Note: the PDK is modified. The flow below ran on ASAP7 with modified .lib files, in which the cells' delays, pin capacitances and power were randomly rescaled. The results are therefore not those of the original ASAP7. The other PDK files (.lef, .gds, wire RC) are unchanged.

==> config.mk <==
export PLATFORM = asap7
export DESIGN_NAME = pfd_feedback_divider
export DESIGN_NICKNAME = d
export VERILOG_FILES = /design/src/rtl/pfd_feedback_divider.sv
export SDC_FILE = /design/constraint.sdc
export NUM_CORES = 1
export LEC_CHECK = 0
export ABC_AREA = 1
export BUFFER_PORTS_ARGS = -buffer_cell BUFx2_ASAP7_75t_R
export CAP_MARGIN = 10
export CORE_UTILIZATION = 62
export CORNER = TC
export CTS_BUF_LIST = BUFx8_ASAP7_75t_R
export DETAILED_ROUTE_END_ITERATION = 16
export PLACE_DENSITY = 0.82
export SYNTH_ARGS = -nofsm -noshare
export SYNTH_HDL_FRONTEND = slang
export SYNTH_SLANG_ARGS = --single-unit
export TC_NLDM_LIB_FILES = /design/modified/asap7sc7p5t_AO_RVT_TT_nldm_211120.lib /design/modified/asap7sc7p5t_INVBUF_RVT_TT_nldm_220122.lib /design/modified/asap7sc7p5t_OA_RVT_TT_nldm_211120.lib /design/modified/asap7sc7p5t_SIMPLE_RVT_TT_nldm_211120.lib /design/modified/asap7sc7p5t_SEQ_RVT_TT_nldm_220123.lib
==> constraint.sdc <==
# times in ps, capacitances in fF
create_clock -name clk -period 380 [get_ports clk]
set_clock_uncertainty 10 [all_clocks]
set_input_delay 19 -clock clk [delete_from_list [all_inputs] [get_ports clk]]
set_output_delay 19 -clock clk [all_outputs]
set_load 5 [all_outputs]
==> src/rtl/pfd_feedback_divider.sv <==
// Purpose: programmable integer-N clock divider feeding the PFD sig input, ratio updates via shadow register.
// Latency: sig rises 1 edge after en is sampled high; a new ratio takes effect at the next period boundary (<= N_old+1 edges).
// Backpressure: ratio_ready drops while a shadow ratio is pending; ratio_valid is ignored until it is applied.
module pfd_feedback_divider #(
  parameter int WIDTH       = 8,
  parameter int RESET_RATIO = 4
) (
  input  logic             clk,
  input  logic             rstn,
  input  logic             en,
  input  logic [WIDTH-1:0] ratio,
  input  logic             ratio_valid,
  output logic             ratio_ready,
  output logic             ratio_applied,
  output logic             sig,
  output logic             wrap
);

  logic [WIDTH-1:0] cnt_q;
  logic [WIDTH-1:0] active_q;
  logic [WIDTH-1:0] shadow_q;
  logic             pending_q;
  logic             running_q;

  logic [WIDTH-1:0] n_last;
  logic [WIDTH-1:0] shadow_clamped;
  logic [WIDTH-1:0] n_next;
  logic [WIDTH:0]   half;
  logic [WIDTH-1:0] cnt_nxt;
  logic             sig_nxt;
  logic             accept;
  logic             apply;

  // Active ratio is never below 2, so N-1 cannot underflow.
  assign n_last      = active_q - WIDTH'(1);
  assign wrap        = running_q && (cnt_q == n_last);
  assign ratio_ready = !pending_q;
  assign accept      = ratio_valid && !pending_q;
  // A pending ratio is promoted at a running period boundary or at any idle edge.
  assign apply       = pending_q && ((wrap && en) || !running_q);

  // Next-period ratio, high-phase length and next count/sig values.
  always_comb begin
    shadow_clamped = shadow_q;
    if (shadow_q < WIDTH'(2)) begin
      shadow_clamped = WIDTH'(2);
    end
    n_next = apply ? shadow_clamped : active_q;
    // One extra bit keeps N+1 from overflowing when N is the largest ratio.
    half = ({1'b0, n_next} + (WIDTH+1)'(1)) >> 1;
    cnt_nxt = cnt_q + WIDTH'(1);
    if (!en || !running_q || wrap) begin
      cnt_nxt = '0;
    end
    sig_nxt = en && ({1'b0, cnt_nxt} < half);
  end

  // Counter, run flag and registered divided output.
  always_ff @(posedge clk or negedge rstn) begin
    if (!rstn) begin
      cnt_q     <= '0;
      running_q <= 1'b0;
      sig       <= 1'b0;
    end else begin
      cnt_q     <= cnt_nxt;
      running_q <= en;
      sig       <= sig_nxt;
    end
  end

  // Shadow/active ratio handoff; accept and apply are mutually exclusive on pending.
  always_ff @(posedge clk or negedge rstn) begin
    if (!rstn) begin
      active_q      <= WIDTH'(RESET_RATIO);
      shadow_q      <= '0;
      pending_q     <= 1'b0;
      ratio_applied <= 1'b0;
    end else begin
      ratio_applied <= apply;
      if (apply) begin
        active_q <= shadow_clamped;
      end
      if (accept) begin
        shadow_q  <= ratio;
        pending_q <= 1'b1;
      end else if (apply) begin
        pending_q <= 1'b0;
      end
    end
  end

endmodule
==> asap7_excerpts/config.mk <==
# Some lines of asap7/config.mk
# A value set with ?= is a default, which the design's own settings replace.
export DONT_USE_CELLS          = *x1p*_ASAP7* *xp*_ASAP7*
export DONT_USE_CELLS          += SDF* ICG*
export IO_PLACER_H             ?= M4
export IO_PLACER_V             ?= M5
export MIN_ROUTING_LAYER       ?= M2
export MIN_CLK_ROUTING_LAYER   ?= M4
export MAX_ROUTING_LAYER       ?= M7
==> asap7_excerpts/tech.lef <==
# Some lines of asap7/lef/asap7_tech_1x_201209.lef
LAYER M1
  TYPE ROUTING ;
  DIRECTION VERTICAL ;
  PITCH 0.036 ;
  WIDTH 0.018 ;
END M1
LAYER M2
  TYPE ROUTING ;
  DIRECTION HORIZONTAL ;
  WIDTH 0.018 ;
  PITCH 0.045 0.036 ;
END M2
LAYER M3
  TYPE ROUTING ;
  DIRECTION VERTICAL ;
  PITCH 0.036 ;
  WIDTH 0.018 ;
END M3
LAYER M4
  TYPE ROUTING ;
  DIRECTION HORIZONTAL ;
  PITCH 0.048 ;
  WIDTH 0.024 ;
END M4
LAYER M5
  TYPE ROUTING ;
  DIRECTION VERTICAL ;
  PITCH 0.048 ;
  WIDTH 0.024 ;
END M5
LAYER M6
  TYPE ROUTING ;
  DIRECTION HORIZONTAL ;
  PITCH 0.064 ;
  WIDTH 0.032 ;
END M6
LAYER M7
  TYPE ROUTING ;
  DIRECTION VERTICAL ;
  PITCH 0.064 ;
  WIDTH 0.032 ;
  TYPE ROUTING ;
  DIRECTION VERTICAL ;
END M7
# Some lines of asap7/lef/asap7sc7p5t_28_R_1x_220121a.lef
SITE asap7sc7p5t
  CLASS CORE ;
  SIZE 0.054 BY 0.270 ;
END asap7sc7p5t
==> asap7_excerpts/setRC.tcl <==
# Some lines of asap7/setRC.tcl
# Resistance in kohm and capacitance in fF, per um of wire. Final timing uses extracted values instead.
set_layer_rc -layer M2 -resistance 4.62311E-02 -capacitance 1.84542E-01
set_layer_rc -layer M3 -resistance 3.63251E-02 -capacitance 1.53955E-01
set_layer_rc -layer M4 -resistance 2.03083E-02 -capacitance 1.89434E-01
set_layer_rc -layer M5 -resistance 1.93005E-02 -capacitance 1.71593E-01
set_layer_rc -layer M6 -resistance 1.18619E-02 -capacitance 1.76146E-01
set_layer_rc -layer M7 -resistance 1.25311E-02 -capacitance 1.47030E-01
set_wire_rc -signal -resistance 3.23151E-02 -capacitance 1.73323E-01
set_wire_rc -clock -resistance 5.13971E-02 -capacitance 1.44549E-01
==> asap7_excerpts/modified/cells.lib <==
/* modified .lib (not the original values) */
/* An excerpt, not the whole library; the values are the modified ones that the flow read. Cells:
   for some kinds of gate, the type with the most total area after synthesis. Some cells of the
   worst setup path after layout are included. Some of that path's arcs have their delay table, with
   only the index points near the path's slews and loads. Of an arc's conditions, only those that
   set its delay on the path are kept. Further tables are examples, with their first few index
   points only. Units and nominal conditions, the same in each file, are given once. Other cells,
   attributes and tables are omitted. */
/* /design/modified/asap7sc7p5t_AO_RVT_TT_nldm_211120.lib (modified) */
library (asap7sc7p5t_AO_RVT_TT_nldm_211120) {
  delay_model : table_lookup;
  capacitive_load_unit (1,ff);
  leakage_power_unit : "1pW";
  time_unit : "1ps";
  voltage_unit : "1V";
  nom_voltage : 0.7;
  lu_table_template (delay_template_7x7_x1) {
    variable_1 : input_net_transition;
    variable_2 : total_output_net_capacitance;
  }
  power_lut_template (power_template_7x7_x1) {
    variable_1 : input_transition_time;
    variable_2 : total_output_net_capacitance;
  }
  cell (AOI21x1_ASAP7_75t_R) {
    area : 0.11664;
    leakage_power () {
      value : 153.62;
    }
    pin (Y) {
      direction : output;
      function : "(!A1 * !B) + (!A2 * !B)";
      internal_power () {
        related_pin : "B";
        when : "(!A1 * !A2)";
        rise_power (power_template_7x7_x1) {
          index_1 ("5, 10, 20");
          index_2 ("0.36, 0.72, 1.44");
          values ( \
            "0.220682, 0.224115, 0.228305", \
            "0.215683, 0.219954, 0.223818", \
            "0.215455, 0.215402, 0.216743" \
          );
        }
      }
    }
    pin (A1) {
      direction : input;
      capacitance : 0.801014;
      rise_capacitance : 0.791158;
      fall_capacitance : 0.801014;
    }
    pin (A2) {
      direction : input;
      capacitance : 0.693568;
      rise_capacitance : 0.693568;
      fall_capacitance : 0.692975;
    }
    pin (B) {
      direction : input;
      capacitance : 0.816746;
      rise_capacitance : 0.816746;
      fall_capacitance : 0.815328;
    }
  }
  cell (AOI22x1_ASAP7_75t_R) {
    area : 0.1458;
    pin (Y) {
      direction : output;
      function : "(!A1 * !B1) + (!A1 * !B2) + (!A2 * !B1) + (!A2 * !B2)";
      timing () {
        related_pin : "B1";
        timing_sense : negative_unate;
        timing_type : combinational;
        when : "(!A1 * !A2 * B2)";
        cell_fall (delay_template_7x7_x1) {
          index_1 ("10, 20");
          index_2 ("5.76, 11.52");
          values ( \
            "15.7185, 26.0474", \
            "17.211, 27.5918" \
          );
        }
      }
    }
    pin (A1) {
      direction : input;
      capacitance : 0.7713;
      rise_capacitance : 0.7713;
      fall_capacitance : 0.758657;
    }
    pin (A2) {
      direction : input;
      capacitance : 0.867938;
      rise_capacitance : 0.867895;
      fall_capacitance : 0.867938;
    }
    pin (B1) {
      direction : input;
      capacitance : 0.703768;
      rise_capacitance : 0.703768;
      fall_capacitance : 0.703089;
    }
    pin (B2) {
      direction : input;
      capacitance : 0.807372;
      rise_capacitance : 0.797285;
      fall_capacitance : 0.807372;
    }
  }
}
/* /design/modified/asap7sc7p5t_INVBUF_RVT_TT_nldm_220122.lib (modified) */
library (asap7sc7p5t_INVBUF_RVT_TT_nldm_211120) {
  lu_table_template (delay_template_7x7_x1) {
    variable_1 : input_net_transition;
    variable_2 : total_output_net_capacitance;
  }
  cell (BUFx2_ASAP7_75t_R) {
    area : 0.0729;
    leakage_power () {
      value : 268.759;
    }
    pin (Y) {
      direction : output;
      function : "A";
      timing () {
        related_pin : "A";
        timing_sense : positive_unate;
        timing_type : combinational;
        cell_rise (delay_template_7x7_x1) {
          index_1 ("5, 10");
          index_2 ("1.44, 2.88");
          values ( \
            "19.3672, 23.159", \
            "21.4002, 25.1123" \
          );
        }
      }
    }
    pin (A) {
      direction : input;
      capacitance : 0.357967;
      rise_capacitance : 0.357967;
      fall_capacitance : 0.357934;
    }
  }
  cell (INVx1_ASAP7_75t_R) {
    area : 0.04374;
    leakage_power () {
      value : 68.0412;
    }
    pin (Y) {
      direction : output;
      function : "!A";
    }
    pin (A) {
      direction : input;
      capacitance : 0.483544;
      rise_capacitance : 0.483544;
      fall_capacitance : 0.483325;
    }
  }
  cell (INVx2_ASAP7_75t_R) {
    area : 0.05832;
    pin (Y) {
      direction : output;
      function : "!A";
      timing () {
        related_pin : "A";
        timing_sense : negative_unate;
        timing_type : combinational;
        cell_fall (delay_template_7x7_x1) {
          index_1 ("10, 20, 40, 80");
          index_2 ("1.44, 2.88, 5.76");
          values ( \
            "4.97062, 6.69077, 9.86626", \
            "6.52466, 8.82463, 12.3126", \
            "8.56786, 11.7468, 16.4774", \
            "11.1788, 15.5761, 22.1955" \
          );
        }
      }
    }
    pin (A) {
      direction : input;
      capacitance : 0.930392;
      rise_capacitance : 0.930392;
      fall_capacitance : 0.929456;
    }
  }
}
/* /design/modified/asap7sc7p5t_OA_RVT_TT_nldm_211120.lib (modified) */
library (asap7sc7p5t_OA_RVT_TT_nldm_211120) {
  lu_table_template (delay_template_7x7_x1) {
    variable_1 : input_net_transition;
    variable_2 : total_output_net_capacitance;
  }
  cell (OAI21x1_ASAP7_75t_R) {
    area : 0.11664;
    leakage_power () {
      value : 173.705;
    }
    pin (Y) {
      direction : output;
      function : "(!A1 * !A2) + (!B)";
      timing () {
        related_pin : "A1";
        timing_sense : negative_unate;
        timing_type : combinational;
        cell_rise (delay_template_7x7_x1) {
          index_1 ("5, 10, 20");
          index_2 ("0.72, 1.44");
          values ( \
            "10.5382, 13.445", \
            "12.0856, 15.0215", \
            "15.2951, 18.3835" \
          );
        }
      }
    }
    pin (A1) {
      direction : input;
      capacitance : 0.856548;
      rise_capacitance : 0.856548;
      fall_capacitance : 0.844729;
    }
    pin (A2) {
      direction : input;
      capacitance : 0.733423;
      rise_capacitance : 0.733423;
      fall_capacitance : 0.733365;
    }
    pin (B) {
      direction : input;
      capacitance : 0.963031;
      rise_capacitance : 0.961384;
      fall_capacitance : 0.963031;
    }
  }
}
/* /design/modified/asap7sc7p5t_SIMPLE_RVT_TT_nldm_211120.lib (modified) */
library (asap7sc7p5t_SIMPLE_RVT_TT_nldm_211120) {
  lu_table_template (delay_template_7x7_x1) {
    variable_1 : input_net_transition;
    variable_2 : total_output_net_capacitance;
  }
  power_lut_template (power_template_7x7_x1) {
    variable_1 : input_transition_time;
    variable_2 : total_output_net_capacitance;
  }
  cell (AND2x2_ASAP7_75t_R) {
    area : 0.08748;
    leakage_power () {
      value : 211.198;
    }
    pin (Y) {
      direction : output;
      function : "(A * B)";
      timing () {
        related_pin : "A";
        timing_sense : positive_unate;
        timing_type : combinational;
        cell_rise (delay_template_7x7_x1) {
          index_1 ("5, 10");
          index_2 ("1.44, 2.88");
          values ( \
            "12.9503, 15.3383", \
            "13.7575, 16.1383" \
          );
        }
      }
    }
    pin (A) {
      direction : input;
      capacitance : 0.434993;
      rise_capacitance : 0.434993;
      fall_capacitance : 0.423093;
    }
    pin (B) {
      direction : input;
      capacitance : 0.47369;
      rise_capacitance : 0.473422;
      fall_capacitance : 0.47369;
    }
  }
  cell (NAND2x1_ASAP7_75t_R) {
    area : 0.08748;
    leakage_power () {
      value : 215.316;
    }
    pin (Y) {
      direction : output;
      function : "(!A) + (!B)";
      internal_power () {
        related_pin : "B";
        rise_power (power_template_7x7_x1) {
          index_1 ("5, 10");
          index_2 ("0.72, 1.44");
          values ( \
            "0.20359, 0.211688", \
            "0.19558, 0.201926" \
          );
        }
      }
    }
    pin (A) {
      direction : input;
      capacitance : 0.693128;
      rise_capacitance : 0.693128;
      fall_capacitance : 0.66778;
    }
    pin (B) {
      direction : input;
      capacitance : 0.693232;
      rise_capacitance : 0.69219;
      fall_capacitance : 0.693232;
    }
  }
  cell (NAND2x2_ASAP7_75t_R) {
    area : 0.1458;
    pin (Y) {
      direction : output;
      function : "(!A) + (!B)";
      timing () {
        related_pin : "B";
        timing_sense : negative_unate;
        timing_type : combinational;
        cell_fall (delay_template_7x7_x1) {
          index_1 ("5, 10");
          index_2 ("1.44, 2.88");
          values ( \
            "4.41586, 5.82004", \
            "5.4649, 6.90967" \
          );
        }
      }
    }
    pin (A) {
      direction : input;
      capacitance : 1.34543;
      rise_capacitance : 1.34543;
      fall_capacitance : 1.29328;
    }
    pin (B) {
      direction : input;
      capacitance : 1.42766;
      rise_capacitance : 1.4267;
      fall_capacitance : 1.42766;
    }
  }
  cell (NOR2x1_ASAP7_75t_R) {
    area : 0.08748;
    leakage_power () {
      value : 162.484;
    }
    pin (Y) {
      direction : output;
      function : "(!A * !B)";
    }
    pin (A) {
      direction : input;
      capacitance : 0.75102;
      rise_capacitance : 0.722807;
      fall_capacitance : 0.75102;
    }
    pin (B) {
      direction : input;
      capacitance : 0.762885;
      rise_capacitance : 0.762885;
      fall_capacitance : 0.761033;
    }
  }
  cell (NOR2x2_ASAP7_75t_R) {
    area : 0.1458;
    pin (Y) {
      direction : output;
      function : "(!A * !B)";
      timing () {
        related_pin : "A";
        timing_sense : negative_unate;
        timing_type : combinational;
        cell_fall (delay_template_7x7_x1) {
          index_1 ("10, 20");
          index_2 ("2.88, 5.76");
          values ( \
            "12.6478, 17.3697", \
            "16.0975, 20.8401" \
          );
        }
      }
    }
    pin (A) {
      direction : input;
      capacitance : 1.44809;
      rise_capacitance : 1.39698;
      fall_capacitance : 1.44809;
    }
    pin (B) {
      direction : input;
      capacitance : 1.53812;
      rise_capacitance : 1.53812;
      fall_capacitance : 1.53264;
    }
  }
  cell (OR2x6_ASAP7_75t_R) {
    area : 0.17496;
    pin (Y) {
      direction : output;
      function : "(A) + (B)";
      timing () {
        related_pin : "B";
        timing_sense : positive_unate;
        timing_type : combinational;
        cell_rise (delay_template_7x7_x1) {
          index_1 ("10, 20, 40");
          index_2 ("2.88, 5.76");
          values ( \
            "15.7917, 17.7572", \
            "18.424, 20.3766", \
            "23.0809, 25.1143" \
          );
        }
      }
    }
    pin (A) {
      direction : input;
      capacitance : 0.894749;
      rise_capacitance : 0.894749;
      fall_capacitance : 0.894203;
    }
    pin (B) {
      direction : input;
      capacitance : 0.88257;
      rise_capacitance : 0.863095;
      fall_capacitance : 0.88257;
    }
  }
  cell (OR3x1_ASAP7_75t_R) {
    area : 0.08748;
    leakage_power () {
      value : 138.301;
    }
    pin (Y) {
      direction : output;
      function : "(A) + (B) + (C)";
    }
    pin (A) {
      direction : input;
      capacitance : 0.520528;
      rise_capacitance : 0.520528;
      fall_capacitance : 0.518683;
    }
    pin (B) {
      direction : input;
      capacitance : 0.486695;
      rise_capacitance : 0.476734;
      fall_capacitance : 0.486695;
    }
    pin (C) {
      direction : input;
      capacitance : 0.486946;
      rise_capacitance : 0.476056;
      fall_capacitance : 0.486946;
    }
  }
  cell (TIEHIx1_ASAP7_75t_R) {
    area : 0.04374;
    leakage_power () {
      value : 1.58707;
    }
    pin (H) {
      direction : output;
      function : "1";
    }
  }
  cell (XOR2x2_ASAP7_75t_R) {
    area : 0.16038;
    leakage_power () {
      value : 440.303;
    }
    pin (Y) {
      direction : output;
      function : "(A * !B) + (!A * B)";
      timing () {
        related_pin : "A";
        timing_sense : positive_unate;
        timing_type : combinational;
        when : "!B";
        cell_rise (delay_template_7x7_x1) {
          index_1 ("5, 10, 20");
          index_2 ("1.44, 2.88");
          values ( \
            "19.2618, 22.5285", \
            "20.2705, 23.5349", \
            "22.1408, 25.39" \
          );
        }
      }
    }
    pin (A) {
      direction : input;
      capacitance : 0.930045;
      rise_capacitance : 0.847538;
      fall_capacitance : 0.930045;
    }
    pin (B) {
      direction : input;
      capacitance : 0.981751;
      rise_capacitance : 0.981751;
      fall_capacitance : 0.97398;
    }
  }
}
/* /design/modified/asap7sc7p5t_SEQ_RVT_TT_nldm_220123.lib (modified) */
library (asap7sc7p5t_SEQ_RVT_TT_nldm_220123) {
  lu_table_template (delay_template_7x7) {
    variable_1 : input_net_transition;
    variable_2 : total_output_net_capacitance;
  }
  power_lut_template (passive_power_template_7x1) {
    variable_1 : input_transition_time;
  }
  cell (DFFASRHQNx1_ASAP7_75t_R) {
    area : 0.37908;
    leakage_power () {
      value : 395.32;
    }
    pin (QN) {
      direction : output;
      function : "IQN";
      timing () {
        related_pin : "CLK";
        timing_sense : non_unate;
        timing_type : rising_edge;
        cell_fall (delay_template_7x7) {
          index_1 ("20, 40");
          index_2 ("2.88, 5.76");
          values ( \
            "69.414, 82.3082", \
            "74.8549, 87.753" \
          );
        }
      }
    }
    pin (CLK) {
      direction : input;
      capacitance : 0.462899;
      rise_capacitance : 0.462899;
      fall_capacitance : 0.461096;
      internal_power () {
        when : "(!D * !RESETN * !SETN * !QN)";
        rise_power (passive_power_template_7x1) {
          index_1 ("5, 10");
          values ( \
            "0.275024, 0.272031" \
          );
        }
      }
    }
    pin (D) {
      direction : input;
      capacitance : 0.561679;
      rise_capacitance : 0.561679;
      fall_capacitance : 0.558755;
    }
    pin (RESETN) {
      direction : input;
      capacitance : 0.73979;
      rise_capacitance : 0.73979;
      fall_capacitance : 0.737324;
    }
    pin (SETN) {
      direction : input;
      capacitance : 1.07945;
      rise_capacitance : 1.07724;
      fall_capacitance : 1.07945;
    }
    ff (IQN,IQNN) {
      clear : "!SETN";
      clocked_on : "CLK";
      next_state : "!D";
      preset : "!RESETN";
    }
  }
}
Results with the modified .lib:
---- The excerpt's cells in the synthesized netlist ----
instances and area
  library cell                   count  total area (µm²)
  DFFASRHQNx1                    28     10.614
  NAND2x1                        47     4.112
  AOI21x1                        30     3.499
  INVx1                          61     2.668
  AND2x2                         18     1.575
  BUFx2                          11     0.802
  NAND2x2                        5      0.729
  NOR2x1                         7      0.612
  AOI22x1                        4      0.583
  OR3x1                          4      0.350
  XOR2x2                         2      0.321
  OAI21x1                        2      0.233
  INVx2                          3      0.175
  OR2x6                          1      0.175
  NOR2x2                         1      0.146
  TIEHIx1                        1      0.044
  types not in the excerpt (14)  45     6.269
  all cells                      270    32.907

---- Worst setup path after layout, arc by arc ----
With extracted wires. A load is pins plus wire; the timer also models wire resistance, so a delay can differ from the table's value at that load.
launch
  path type ............................... register to register
  launch clock arrival .................... 51.4 ps
arc by arc
  library cell  arc      transitions  wire delay to the input (ps)  input transition (ps)  load capacitance (fF)  cell delay (ps)  arrival at the output (ps)
  DFFASRHQNx1   CLK->QN  rise->fall   0.0                           20.2                   4.63                   77.1             128.5
  NAND2x2       A->Y     fall->rise   0.4                           50.1                   1.45                   15.3             144.1
  NOR2x2        A->Y     rise->fall   0.1                           14.9                   3.31                   14.9             159.1
  NAND2x1       B->Y     fall->rise   0.3                           17.3                   2.49                   13.2             172.6
  NAND2x1       B->Y     rise->fall   0.2                           24.3                   1.91                   10.2             183.0
  NAND3x1       A->Y     fall->rise   0.2                           12.5                   1.37                   10.0             193.1
  NAND2x1       A->Y     rise->fall   0.1                           16.6                   0.90                   7.0              200.2
  AOI21x1       B->Y     fall->rise   0.1                           6.6                    2.24                   10.4             210.7
  NAND3x1       C->Y     rise->fall   0.5                           16.8                   0.73                   7.5              218.7
  AOI21x1       A2->Y    fall->rise   0.1                           8.8                    11.34                  31.7             250.4
  INVx2         A->Y     rise->fall   2.9                           70.5                   4.52                   18.0             271.3
  NAND2x1       B->Y     fall->rise   0.2                           22.3                   1.37                   11.2             282.8
  AOI22x1       B1->Y    rise->fall   0.1                           13.1                   6.95                   18.0             300.9
  NAND2x2       A->Y     fall->rise   0.8                           33.4                   1.85                   13.4             315.2
  INVx2         A->Y     rise->fall   0.1                           13.4                   2.66                   7.0              322.4
  NAND3x2       A->Y     fall->rise   0.2                           8.3                    5.94                   13.6             336.1
  OR2x6         B->Y     rise->rise   0.4                           26.2                   3.94                   20.5             356.9
  NAND2x2       B->Y     rise->fall   0.4                           9.1                    1.28                   5.1              362.4
  NAND2x1       A->Y     fall->rise   0.1                           5.3                    0.90                   7.4              369.9
  AOI21x1       B->Y     rise->fall   0.1                           9.5                    0.92                   5.4              375.4
  AOI21x1       A1->Y    fall->rise   0.1                           7.5                    0.66                   6.4              381.9
at the end point
  arrival time ............................ 381.9 ps
  required time ........................... 406.5 ps
  setup slack ............................. 24.6 ps

Results with the modified .lib:
==> flow_summary.yaml <==
run_status:
  outcome: "finished, final reports clean"
timing:
  final_min_period_over_clock_period_pct: 93.53
  layout_setup_ws_ps: 24.59
  unrepaired_setup_endpoints_after_global_routing: "no"
  max_clock_freq_ghz: 2.814
  setup_viol: 0
  slew_viol_final: 0
  worst_slew_margin_rel_pct: 60.89
  hold_viol_final: 0
  worst-slew-pin-transition_ps: 125.1
  final.setup.tns_ps: 0
  holdWs_ps: 4.375
  final.min_clock_period_ps: 355.4
clock_tree:
  worst_skew_pair.late_latency_ps: 52
  clkSinkCount: 28
  cts_buffers: 3
  post_cts_resized: 0
  cts.path.max_buffers: 2
  cts.reportedPaths.clkPinSlew_ps: 20
  htree_levels: 1
  clock_tree_from_tritoncts: "done"
  cts_root_buf: "BUFx8"
critical_path:
  timing.reg2reg.worst_path_depth: 20
  timing.reg2reg.setup_slack_ps: 25
  critical-path-slowest-cell: "DFFASRHQNx1"
  crit-reg2reg-launch: "active_q[1]$_DFF_PN0_"
  timing_worst_setup_path_type: "reg -> reg"
  worstSetupStartpointType: "flip-flop"
  critical_path.endpoint_type: "flip-flop"
  critical_path_peak_fanout: 13
  worstSetupStartpoint: "active_q[1]$_DFF_PN0_"
  setup.worst_path.end: "sig$_DFF_PN0_"
  arrival_ps: 382
  cp.required_ps: 407
  critical_path.most_common_cell: "NAND2x1"
  path_cells: "NAND2x2, NOR2x2, NAND2x1, NAND2x1, NAND3x1, NAND2x1, AOI21x1, NAND3x1, AOI21x1, INVx2, NAND2x1, AOI22x1, NAND2x2, INVx2, NAND3x2, OR2x6, NAND2x2, NAND2x1, AOI21x1, AOI21x1"
  critical_path.max_stage_delay_ps: 77
  reg2reg_to: "sig$_DFF_PN0_"
floorplan:
  floorplan.initialDensity_pct: 64.78
  fp.dieW_um: 9.285
  design.portCount: 16
  rows: 26
  coreArea_um2: 50.80
  fp.dieArea_um2: 86.21
  die_extent_in_y_um: 9.285
global_route:
  wire_length_of_the_first_global_routing_pass_um: 868
  grt_use_m4_pct: 1.416
  global_route_m2_utilization_pct: 16.19
  grt_util_all_layers_pct: 7.602
  m3_usage_pct: 16.79
  grt_most_used_layer: "M3"
  grt_max_degree: 27
  first_global_vias: 2101
  overflow: 0
logic_synthesis:
  syn_area_per_cell_um2: 0.1219
  gate_count_post_synth: 270
  number_of_distinct_library_cell_variants_in_the_gate_level_netlist_after_synthesis: 30
  synth-seq-area-share_pct: 32.26
  yosysWarningCount: 1
  post_synthesis_cell_area_um2: 32.91
  ys_ff_latch: 28
  ys_async_sr_fraction_pct: 100.0
  dominantRegCellSynth: "DFFASRHQNx1"
placed_design:
  detailedPlace.worstSlack_ps: 29.23
  buffer_ports.inserted: 15
  hpwl_um: 388
  place_congestion: 0.5327
detailed_routing:
  drt_iter0_drc: 17
  drc_errors: 0
  totalWireLength_um: 492
  first_pass_iters: 3
  wl_m4_um: 38
  via_density_per_instance: 5.635
  antenna_left: 0
  wl_m2_um: 172
  num_vias: 2147
  detail_route.wl_per_cell_um: 1.291
  route.m3.wl_um: 269
worst_hold_path:
  min_path_type: "in -> reg"
pwr:
  totalPowerFinal_mw: 0.4758
  cellPowerDensity_nw_per_um2: 12550
  total_leakage_power_nw: 42.24
  worst_ir_drop_vdd_mv: 3.469
cells_and_area:
  insertedDiodeCount: 0
  area_growth_pct: 15.20
  finish.net_count: 343
  postLayoutCoreUtil_pct: 74.63
  layout-drive-gt1-share_pct: 25.53
job:
  number_of_max_capacitance_violations_reported: 0
-- state kept, by name (all words and copies together), names as in the netlist --
name	cells
active_q	8
cnt_q	8
shadow_q	8
pending_q	1
ratio_applied	1
running_q	1
sig	1
-- cells in the final DEF, fill, tap and decap left out, drive strengths merged --
cell type and count:
AND2 19, AND3 6, AND4 1, AND5 1, AO21 9, AO31 1
AOI21 30, AOI211 2, AOI22 4, BUF 46, DFFASRHQN 28, INV 65
NAND2 52, NAND3 17, NOR2 8, OA21 2, OAI21 2, OR2 1
OR3 4, TIEHI 28, XNOR2 1, XOR2 2
-- layout make-up --
cell class	count	area, µm²
multi-input cells	162	17.98
fillers	271	12.89
flip-flops and latches	28	10.61
repair buffers	43	3.135
inverters	65	2.916
well taps	52	1.516
tie cells	28	1.225
clock buffers	3	0.5249
-- how the worst min path moves through the flow --
| stage | depth (start not counted) | slack (ps) | from | to |
|---|---|---|---|---|
| 6_report | 5 | 4 | en | sig$_DFF_PN0_ |
| 5_1_grt | 3 | 5 | en | running_q$_DFF_PN0_ |
| 4_1_cts | 5 | 5 | en | sig$_DFF_PN0_ |
| 3_5_place_dp | 1 | 23 | en | running_q$_DFF_PN0_ |
| 3_3_place_gp | 1 | 22 | en | running_q$_DFF_PN0_ |
| 2_1_floorplan | 0 | -17 | rstn | active_q[2]$_DFF_PN1_ |
-- report_power, final --
part / switching (mW) / internal, mW / total [mW]
logic: 0.148 / 0.129 / 0.277
clock network: 0.0244 / 0.0349 / 0.0594
registers: 0.0252 / 0.114 / 0.140
total: 0.198 / 0.278 / 0.476
-- layer usage --
layer  up-vias  part of all wire [%]
M1         908                     -
M5           0                   2.2
M2        1149                    35
M4          11                   7.7
M3          79                    55
M6           0                     0
M7           -                     0
-- synthesized netlist by cell type (2+ instances only) --
cell type     n  share of area (%)
BUFx2        11                2.4
OAI21x1       2               0.71
NAND3x2       2                1.8
NOR2x1        7                1.9
AOI211x1      2                1.1
INVx1        61                8.1
NAND2x1      47                 12
AND3x1        6                1.6
INVx2         3               0.53
XOR2x2        2               0.97
OA21x2        2               0.62
AOI21x1      30                 11
NAND2x2       5                2.2
NAND3x1      15                7.3
AO21x1        9                2.4
DFFASRHQNx1  28                 32
OR3x1         4                1.1
AND2x2       18                4.8
BUFx6f        2               0.89
AOI22x1       4                1.8
-- per-stage QoR --
step                instances  area (µm²)
floorplan                 297       34.09
detailed placement        350       35.34
finish                    381       37.91
CTS                       381       37.91
global route              381       37.91
global placement          350       35.34
-- kinds of logic (layout without fill, tap and decap cells) --
| kind of cell | Yosys count | in the layout | synth area share, % |
|---|---|---|---|
| simple gates | 109 | 109 | 35.27 |
| buf+inv | 79 | 111 | 12.98 |
| compound gates | 50 | 50 | 17.90 |
| flops | 28 | 28 | 32.26 |
| xor+xnor | 3 | 3 | 1.462 |
| other cells | 1 | 28 | 0.1329 |
-- repair_timing --
action	4_1_cts	5_1_grt
setup endpoints to repair	0	0
setup buffers	0	0
endpoints found under the hold margin	44	0
hold buffers	28	0
-- worst max-delay path, delay by kind of cell (launching register included) --
family | cells | cell delay [ps]
AO/OA/AOI/OAI | 5 | 72
buffers and inverters | 2 | 25
flip-flops | 1 | 77
AND/OR/NAND/NOR | 13 | 149
Power figures use the tool's default switching activity.
